<file path="config.mk">
export PLATFORM = ihp-sg13g2
export DESIGN_NAME = fp_multiplier_seq
export DESIGN_NICKNAME = d
export VERILOG_FILES = /design/src/rtl/fp_multiplier_seq.sv
export SDC_FILE = /design/constraint.sdc
export NUM_CORES = 1
export LEC_CHECK = 0
export ABC_AREA = 1
export ABC_CLOCK_PERIOD_IN_PS = 3900
export CAP_MARGIN = 20
export CELL_PAD_IN_SITES_DETAIL_PLACEMENT = 1
export CELL_PAD_IN_SITES_GLOBAL_PLACEMENT = 1
export CORE_ASPECT_RATIO = 1.2
export CORE_MARGIN = 20
export CORE_UTILIZATION = 30
export CTS_CLUSTER_DIAMETER = 60
export DETAILED_ROUTE_END_ITERATION = 10
export DONT_BUFFER_PORTS = 1
export GPL_ROUTABILITY_DRIVEN = 0
export PLACE_DENSITY = 0.57
export SYNTH_ARGS = -nofsm -noshare
export SYNTH_HDL_FRONTEND = slang
export SYNTH_SLANG_ARGS = --single-unit
</file>
<file path="constraint.sdc">
create_clock -name clk -period 3.9 [get_ports clk]
set_input_delay 0.78 -clock clk [delete_from_list [all_inputs] [get_ports clk]]
set_output_delay 0.78 -clock clk [all_outputs]
set_load 0.005 [all_outputs]
</file>
<file path="src/rtl/fp_multiplier_seq.sv">
// Sequential IEEE-754 single-precision multiplier with truncating normalisation.
// A shift-add engine forms one partial product per clock under a start/busy/done handshake.
module fp_multiplier_seq #(
    parameter int unsigned EXP_W  = 8,
    parameter int unsigned FRAC_W = 23,
    parameter int unsigned BIAS   = 127
) (
    input  logic        clk,
    input  logic        rst,
    input  logic        start,
    input  logic [31:0] A,
    input  logic [31:0] B,
    output logic [31:0] Out,
    output logic        busy,
    output logic        done
);

    localparam int unsigned WORD_W  = 1 + EXP_W + FRAC_W;
    localparam int unsigned MANT_W  = FRAC_W + 1;
    localparam int unsigned PROD_W  = 2 * MANT_W;
    localparam int unsigned CNT_W   = 5;
    localparam int unsigned E_W     = EXP_W + 2;
    localparam int unsigned EXP_MAX = (1 << EXP_W) - 1;

    typedef enum logic [1:0] {
        IDLE = 2'd0,
        MUL  = 2'd1,
        NORM = 2'd2,
        DONE = 2'd3
    } state_t;

    state_t state, next_state;

    logic [WORD_W-1:0] a_q, b_q;
    logic [PROD_W-1:0] p_q;
    logic [CNT_W-1:0]  count_q;

    logic              sa, sb, sign_c;
    logic [EXP_W-1:0]  ea, eb;
    logic [FRAC_W-1:0] fa, fb, frac_c;
    logic [MANT_W-1:0] mcand_c, mplier_c;
    logic signed [E_W-1:0] e_c;
    logic [WORD_W-1:0] result_c;

    assign sa = a_q[WORD_W-1];
    assign sb = b_q[WORD_W-1];
    assign ea = a_q[WORD_W-2 -: EXP_W];
    assign eb = b_q[WORD_W-2 -: EXP_W];
    assign fa = a_q[FRAC_W-1:0];
    assign fb = b_q[FRAC_W-1:0];
    assign mcand_c  = {1'b1, fa};
    assign mplier_c = {1'b1, fb};

    // State register
    always_ff @(posedge clk) begin
        if (rst) begin
            state <= IDLE;
        end else begin
            state <= next_state;
        end
    end

    // Next-state logic; start is only honoured in IDLE
    always_comb begin
        next_state = state;
        case (state)
            IDLE: if (start) next_state = MUL;
            MUL:  if (count_q == CNT_W'(MANT_W - 1)) next_state = NORM;
            NORM: next_state = DONE;
            DONE: next_state = IDLE;
            default: next_state = IDLE;
        endcase
    end

    // Normalisation and special-case selection from the latched operands
    always_comb begin
        sign_c   = sa ^ sb;
        e_c      = $signed(E_W'(ea)) + $signed(E_W'(eb)) - $signed(E_W'(BIAS))
                 + $signed(E_W'(p_q[PROD_W-1]));
        frac_c   = p_q[PROD_W-1] ? p_q[PROD_W-2 -: FRAC_W] : p_q[PROD_W-3 -: FRAC_W];
        result_c = {sign_c, e_c[EXP_W-1:0], frac_c};
        if ((ea == EXP_W'(EXP_MAX) && fa != '0) || (eb == EXP_W'(EXP_MAX) && fb != '0)) begin
            result_c = {1'b0, {EXP_W{1'b1}}, 1'b1, {(FRAC_W-1){1'b0}}};
        end else if ((ea == EXP_W'(EXP_MAX) && eb == '0) || (eb == EXP_W'(EXP_MAX) && ea == '0)) begin
            result_c = {1'b0, {EXP_W{1'b1}}, 1'b1, {(FRAC_W-1){1'b0}}};
        end else if (ea == EXP_W'(EXP_MAX) || eb == EXP_W'(EXP_MAX)) begin
            result_c = {sign_c, {EXP_W{1'b1}}, {FRAC_W{1'b0}}};
        end else if (ea == '0 || eb == '0) begin
            result_c = {sign_c, {(WORD_W-1){1'b0}}};
        end else if (e_c >= $signed(E_W'(EXP_MAX))) begin
            result_c = {sign_c, {EXP_W{1'b1}}, {FRAC_W{1'b0}}};
        end else if (e_c <= $signed(E_W'(0))) begin
            result_c = {sign_c, {(WORD_W-1){1'b0}}};
        end
    end

    // Datapath and registered outputs
    always_ff @(posedge clk) begin
        if (rst) begin
            a_q     <= '0;
            b_q     <= '0;
            p_q     <= '0;
            count_q <= '0;
            Out     <= '0;
            busy    <= 1'b0;
            done    <= 1'b0;
        end else begin
            busy <= (next_state != IDLE);
            done <= (next_state == DONE);
            case (state)
                IDLE: begin
                    if (start) begin
                        a_q     <= A;
                        b_q     <= B;
                        p_q     <= '0;
                        count_q <= '0;
                    end
                end
                MUL: begin
                    if (mplier_c[count_q]) begin
                        p_q <= p_q + (PROD_W'(mcand_c) << count_q);
                    end
                    count_q <= count_q + CNT_W'(1);
                end
                NORM: Out <= result_c;
                default: ;
            endcase
        end
    end

endmodule

</file>
## Yosys cells after proc, flatten, opt, wreduce, memory -nomap -nowiden

Index checks and enable logic that the tools add are counted.

| storage, ports and cells | value |
|---|---|
| register bits | 153 |
| input bits | 67 |
| output and inout port bits | 34 |
| word-level logic and storage cells | 62 |

| cells by class | value |
|---|---|
| add/sub/neg operators | 5 |
| order comparisons | 3 |
| equal/unequal tests | 9 |
| shift-type cells | 1 |
| multiplexer cells | 17 |
| bitwise gates (word level) | 1 |
| reductions and logical operators | 18 |

Operators with widths:

| operator | number |
|---|---|
| $mux 31 | 4 |
| $mux 48 | 2 |
| $pmux 48 s2 | 1 |
| $mux 32 | 2 |
| $add 48x48->48 | 1 |
| $shl 24x5->48 | 1 |
| $reduce_bool 23->1 | 2 |
| $mux 23 | 1 |
| $eq 8x8->1 const B | 2 |
| $logic_not 8->1 | 2 |
| $add 10x2->10 | 1 |
| $ge 10x9->1 const B | 1 |
| $le 10x1->1 const B | 1 |
| $pmux 5 s2 | 1 |
| $sub 9x7->10 const B | 1 |
| $add 8x8->9 | 1 |
| $pmux 2 s4 | 1 |
| $eq 2x2->1 const B | 3 |
| $lt 5x6->1 const B | 1 |
| $add 5x1->5 const B | 1 |
| $bmux 1 s5 | 1 |
| $eq 5x5->1 const B | 1 |
| $mux 5 | 1 |
| $logic_and 1x1->1 | 4 |
| 10 further kinds | 17 |

## Depth between registers and ports, before layout

| logic depth | value |
|---|---|
| word-level depth | 10 |
| depth in mapped cells | 44 |
| gate-level depth less buffers | 44 |

## Worst setup path after synthesis

OpenSTA, ideal clock, no wires.

| timing | value |
|---|---|
| path type | reg2reg |
| start | register count_q[1] |
| end | register p_q[46] |
| library setup time | 0.119 ns |
| data arrival time | 2.836 ns |
| data required time | 3.781 ns |
| setup slack | 0.945 ns |
| stages on the path, launching flop included | 45 |
| path buffers | 1 |
| period minus slack after synthesis | 2.955 ns |
| path through | dfrbpq_1 buf_16 inv_8 nand3_1 nand3b_1 nor2_2 nand2_2 o21ai_1 nand2_2 nand3_1 nand3_1 nand2_2 nand2_2 nand2_2 nand3_1 nand2_2 nand3_1 nand2_2 (+9 left out) nand2_2 nand2_2 nand2_2 nand2_2 nand2_2 nand2_2 nand2_2 nand2_2 nand2_2 nand2_2 nand2_2 nand2_2 nand2_2 nand2_2 nand2_1 nand2_2 nand3_1 nand2_2 |

| between the ends | value |
|---|---|
| longest elaborated chain between the ends | 4 |
| elaborated cells between the ends (all ways) | 8 |
| those cells by class | 1 x add/sub; 1 x eq/ne; 1 x shift; 4 x mux; 1 x reduce/logical |

Ends and longest elaborated chain:

| item | RTL line | RTL |
|---|---|---|
| start: declaration | 36 | `logic [CNT_W-1:0] count_q;` |
| start signal: assignment | 123 | `count_q <= count_q + CNT_W'(1);` |
| $shl 24x5->48 or $bmux 1 s5 (tied branches) | 121, 120 |  |
| $add 48x48->48 or $mux 1 (tied branches) | 121, 120 |  |
| $mux 48 or $ne 2x2->1 (tied branches) | -- |  |
| $pmux 48 s2 or $reduce_and 3->1 (tied branches) | -- |  |
| end signal: assignment | 121 | `p_q <= p_q + (PROD_W'(mcand_c) << count_q);` |
| end: declaration | 35 | `logic [PROD_W-1:0] p_q;` |

Several ways; a longest one is shown, not always the timed one. The select of a mux whose other input is x is not followed.
A chain may end at the register's enable or synchronous reset.

## Final worst setup path

| timing | value |
|---|---|
| start | register count_q[0] |
| end | register p_q[44] |

The elaborated chain is that of the path after synthesis.

==> flow_metrics.env <==
export IMPL_dp_cells=1853
export IMPL_grt_antenna_before_repair=0
export IMPL_drc=0
export IMPL_numCtsBuffers=49
export IMPL_relSlewSlack_pct=85.2
export IMPL_grt_use_total_pct=7.57
export IMPL_ys_warn_count=1
export IMPL_drv_fanout=1
export IMPL_cp_arrival_ns=3.67
export IMPL_path_clk_slew_ns=0.02
export IMPL_yosysTopAreaCell="dfrbpq_1"
export IMPL_finalMaxSlewViolations=0
export IMPL_die_area_mm2=0.0898
export IMPL_finalHoldViolCount=0
export IMPL_fin_crit_ns=3.49
export IMPL_routed_top_layer="Metal4"
export IMPL_holdBufCountCts=0
export IMPL_syn_area_mm2=0.0202
export IMPL_multi_input_area_mm2=0.0109
export IMPL_irDropWorstVdd_v=0.00720
export IMPL_grt_overflow=0
export IMPL_cts_sinks=153
export IMPL_cap_violations=0
export IMPL_drive_gt1_share_pct=6.33
export IMPL_crit_top_cell="nand2_2"
export IMPL_p_leak_nw=2570
export IMPL_via_count=11000
export IMPL_dp_hpwl_um=42600
export IMPL_syn_avg_cell_area_um2=12.1
export IMPL_clkLatencyLatePin_ns=0.31
export IMPL_metal4_length_um=612
export IMPL_status="finished, violations left"
export IMPL_min_period_over_period_pct=89.5
export IMPL_synthTopCellsByArea="dfrbpq_1 (37%), o21ai_1 (11%), nand2_1 (9.4%)"
export IMPL_core_mm2=0.0662
export IMPL_synth_cell_type_count=32
export IMPL_clockRootBuffer="buf_16"
export IMPL_ys_seq_area_share_pct=37.1
export IMPL_fin_setup_tns_ns=0
export IMPL_synthCells=1667
export IMPL_dr_pass1_iters=5
export IMPL_max_freq_ghz=0.286
export IMPL_grt_max_degree=27
export IMPL_cp_slowest_cell="dfrbpq_1"
export IMPL_initial_core_util_pct=30.5
export IMPL_port_buffer_count=0
export IMPL_final_core_util_pct=35.9
export IMPL_synth_top_cell_area_share_pct=37.1
export IMPL_start_kind="register"
export IMPL_finalClockSkew_ns=0.0182
export IMPL_power_density_mw_per_mm2=221
export IMPL_postRouteAntennaNets=0
export IMPL_die_w_um=277
export IMPL_layoutNonFillerInstCount=1911
export IMPL_die_h_um=324
export IMPL_drt_total_wl_um=51600
export IMPL_area_sequential_mm2=0.00750
export IMPL_critPathMaxStageDelay_ns=0.23
export IMPL_path_max_fanout=5
export IMPL_syn_to_final_growth_pct=17.8
export IMPL_rows=74
export IMPL_worstSetupPathType="register to register"
export IMPL_worst_setup_path_end_kind="register"
export IMPL_cts_buffer_depth=3
export IMPL_htreeDepth=5
export IMPL_drt_iter0_markers=419
export IMPL_dr_wl_metal3_um=22400
export IMPL_vias_per_cell=5.78
export IMPL_cts_tree="done"
export IMPL_nNetsFinal=1973
export IMPL_ios=101
export IMPL_grt_pass1_vias=11700
export IMPL_rsz0062_at_grt="no"
export IMPL_setup_viol=0
export IMPL_n_antenna_cell=0
export IMPL_n_fill_cell=5040
export IMPL_worst_slew_pin_slew_ns=0.371
export IMPL_crit_required_ns=4.08
export IMPL_violations="max-fanout violations"
export IMPL_wl_per_cell_um=27.0
export IMPL_yosys_register_bits=153
export IMPL_tapCellCount=0
export IMPL_grt_pass1_wl_um=79500
export IMPL_drt_metal2_wl_um=28500
export IMPL_worstHoldPathType="register to register"
==> worst paths after layout <==
path / cells after the start / start / to / slack, ns
max: 44 / count_q[0]$_SDFFE_PP0P_ / p_q[44]$_SDFFE_PP0P_ / 0.41
min: 2 / a_q[31]$_SDFFE_PP0P_ / a_q[31]$_SDFFE_PP0P_ / 0.29
max reg2reg: 44 / count_q[0]$_SDFFE_PP0P_ / p_q[44]$_SDFFE_PP0P_ / 0.41
min reg2reg: 2 / a_q[31]$_SDFFE_PP0P_ / a_q[31]$_SDFFE_PP0P_ / 0.29
==> kinds of logic (layout without fill, tap and decap cells) <==
| family | Yosys count | in the layout | share of synthesized area [%] |
|---|---|---|---|
| AO/OA/AOI/OAI | 471 | 471 | 21.5 |
| flip-flops | 153 | 153 | 37.1 |
| XOR/XNOR | 24 | 24 | 1.72 |
| other | 1 | 153 | 0.0359 |
| buffers and inverters | 292 | 384 | 9.01 |
| AND/OR/NAND/NOR | 718 | 718 | 29.9 |
| multiplexers | 8 | 8 | 0.719 |
==> where the power goes <==
part	switching [W]	internal, W
clock network	0.000682	0.00182
logic	0.000342	0.000161
registers	0.0000318	0.00221
==> repair_timing <==
item,CTS,global route
setup buffers,0,2
resized for setup,0,1
setup endpoints to repair,0,1
==> cell usage in the layout, fill, tap and decap left out <==
| master | n |
|---|---|
| nand4_1 | 13 |
| buf_1 | 119 |
| nand2_1 | 262 |
| inv_1 | 212 |
| nand3b_1 | 11 |
| nor2_2 | 1 |
| o21ai_1 | 255 |
| buf_4 | 1 |
| nor3_2 | 1 |
| nor2b_2 | 1 |
| dfrbpq_1 | 153 |
| a221oi_1 | 3 |
| nand2_2 | 65 |
| and2_1 | 7 |
| tiehi | 153 |
| a21o_1 | 10 |
| nor2_1 | 119 |
| xor2_1 | 13 |
| inv_8 | 1 |
| nand3_1 | 139 |
| nor4_1 | 16 |
| or2_1 | 2 |
| a22oi_1 | 4 |
| buf_16 | 49 |
| and3_1 | 3 |
| nor2b_1 | 15 |
| a21oi_1 | 199 |
| xnor2_1 | 11 |
| mux2_1 | 8 |
| nand2b_1 | 55 |
| inv_4 | 2 |
| nor3_1 | 8 |
==> cell type report <==
cell class                 instances  share of cell area, %
sequential                       153                   31.5
multi-input combinational       1221                   45.8
timing repair buffer             120                   3.69
inverter                         208                   4.86
clock inverter                     7                  0.160
clock buffer                      49                   9.35
tie                              153                   4.67
==> worst max-delay path: cells and delay by family (launching register included) <==
kind                   cells  cell delay [ns]
AO/OA/AOI/OAI              1             0.16
buffers and inverters      1             0.15
flip-flops                 1             0.23
AND/OR/NAND/NOR           42             2.80
==> synthesized netlist by cell type <==
| cell type | n |
|---|---|
| a21o_1 | 10 |
| a21oi_1 | 199 |
| a221oi_1 | 3 |
| a22oi_1 | 4 |
| and2_1 | 7 |
| and3_1 | 3 |
| buf_1 | 77 |
| buf_16 | 1 |
| buf_2 | 5 |
| buf_4 | 1 |
| dfrbpq_1 | 153 |
| inv_1 | 205 |
| inv_4 | 2 |
| inv_8 | 1 |
| mux2_1 | 8 |
| nand2_1 | 262 |
| nand2_2 | 65 |
| nand2b_1 | 55 |
| nand3_1 | 139 |
| nand3b_1 | 11 |
| nand4_1 | 13 |
| nor2_1 | 119 |
| nor2_2 | 1 |
| nor2b_1 | 15 |
| nor2b_2 | 1 |
| nor3_1 | 9 |
| nor4_1 | 16 |
| o21ai_1 | 255 |
| or2_1 | 2 |
| tiehi | 1 |
| xnor2_1 | 11 |
| xor2_1 | 13 |
==> flip-flops by register name, summed over array words and instances (netlist names) <==
register	flops
a_q	32
done	1
p_q	48
busy	1
b_q	32
Out	32
count_q	5
state	2
==> layer usage <==
metal | vias to the layer above | GRT usage, %
Metal4 | 0 | 0.0708
Metal2 | 4988 | 18.7
Metal1 | 5958 | -
Metal5 | - | 0
Metal3 | 95 | 12.1
==> through the flow <==
step / area [um2] / hold slack (ns) / power (W) / setup WS (ns)
final: 23800 / 0.292 / 0.00525 / 0.408
after global routing: 23800 / 0.311 / 0.00545 / 0.0340
after CTS: 23800 / 0.297 / 0.00530 / 0.391
after detailed placement: 21500 / 0.291 / 0.00276 / 0.379
after global placement: 21500 / 0.286 / 0.00275 / 0.460
after floorplan: 21300 / 0.271 / 0.00261 / 0.945
No activity file was read; power rests on OpenSTA's default activity.
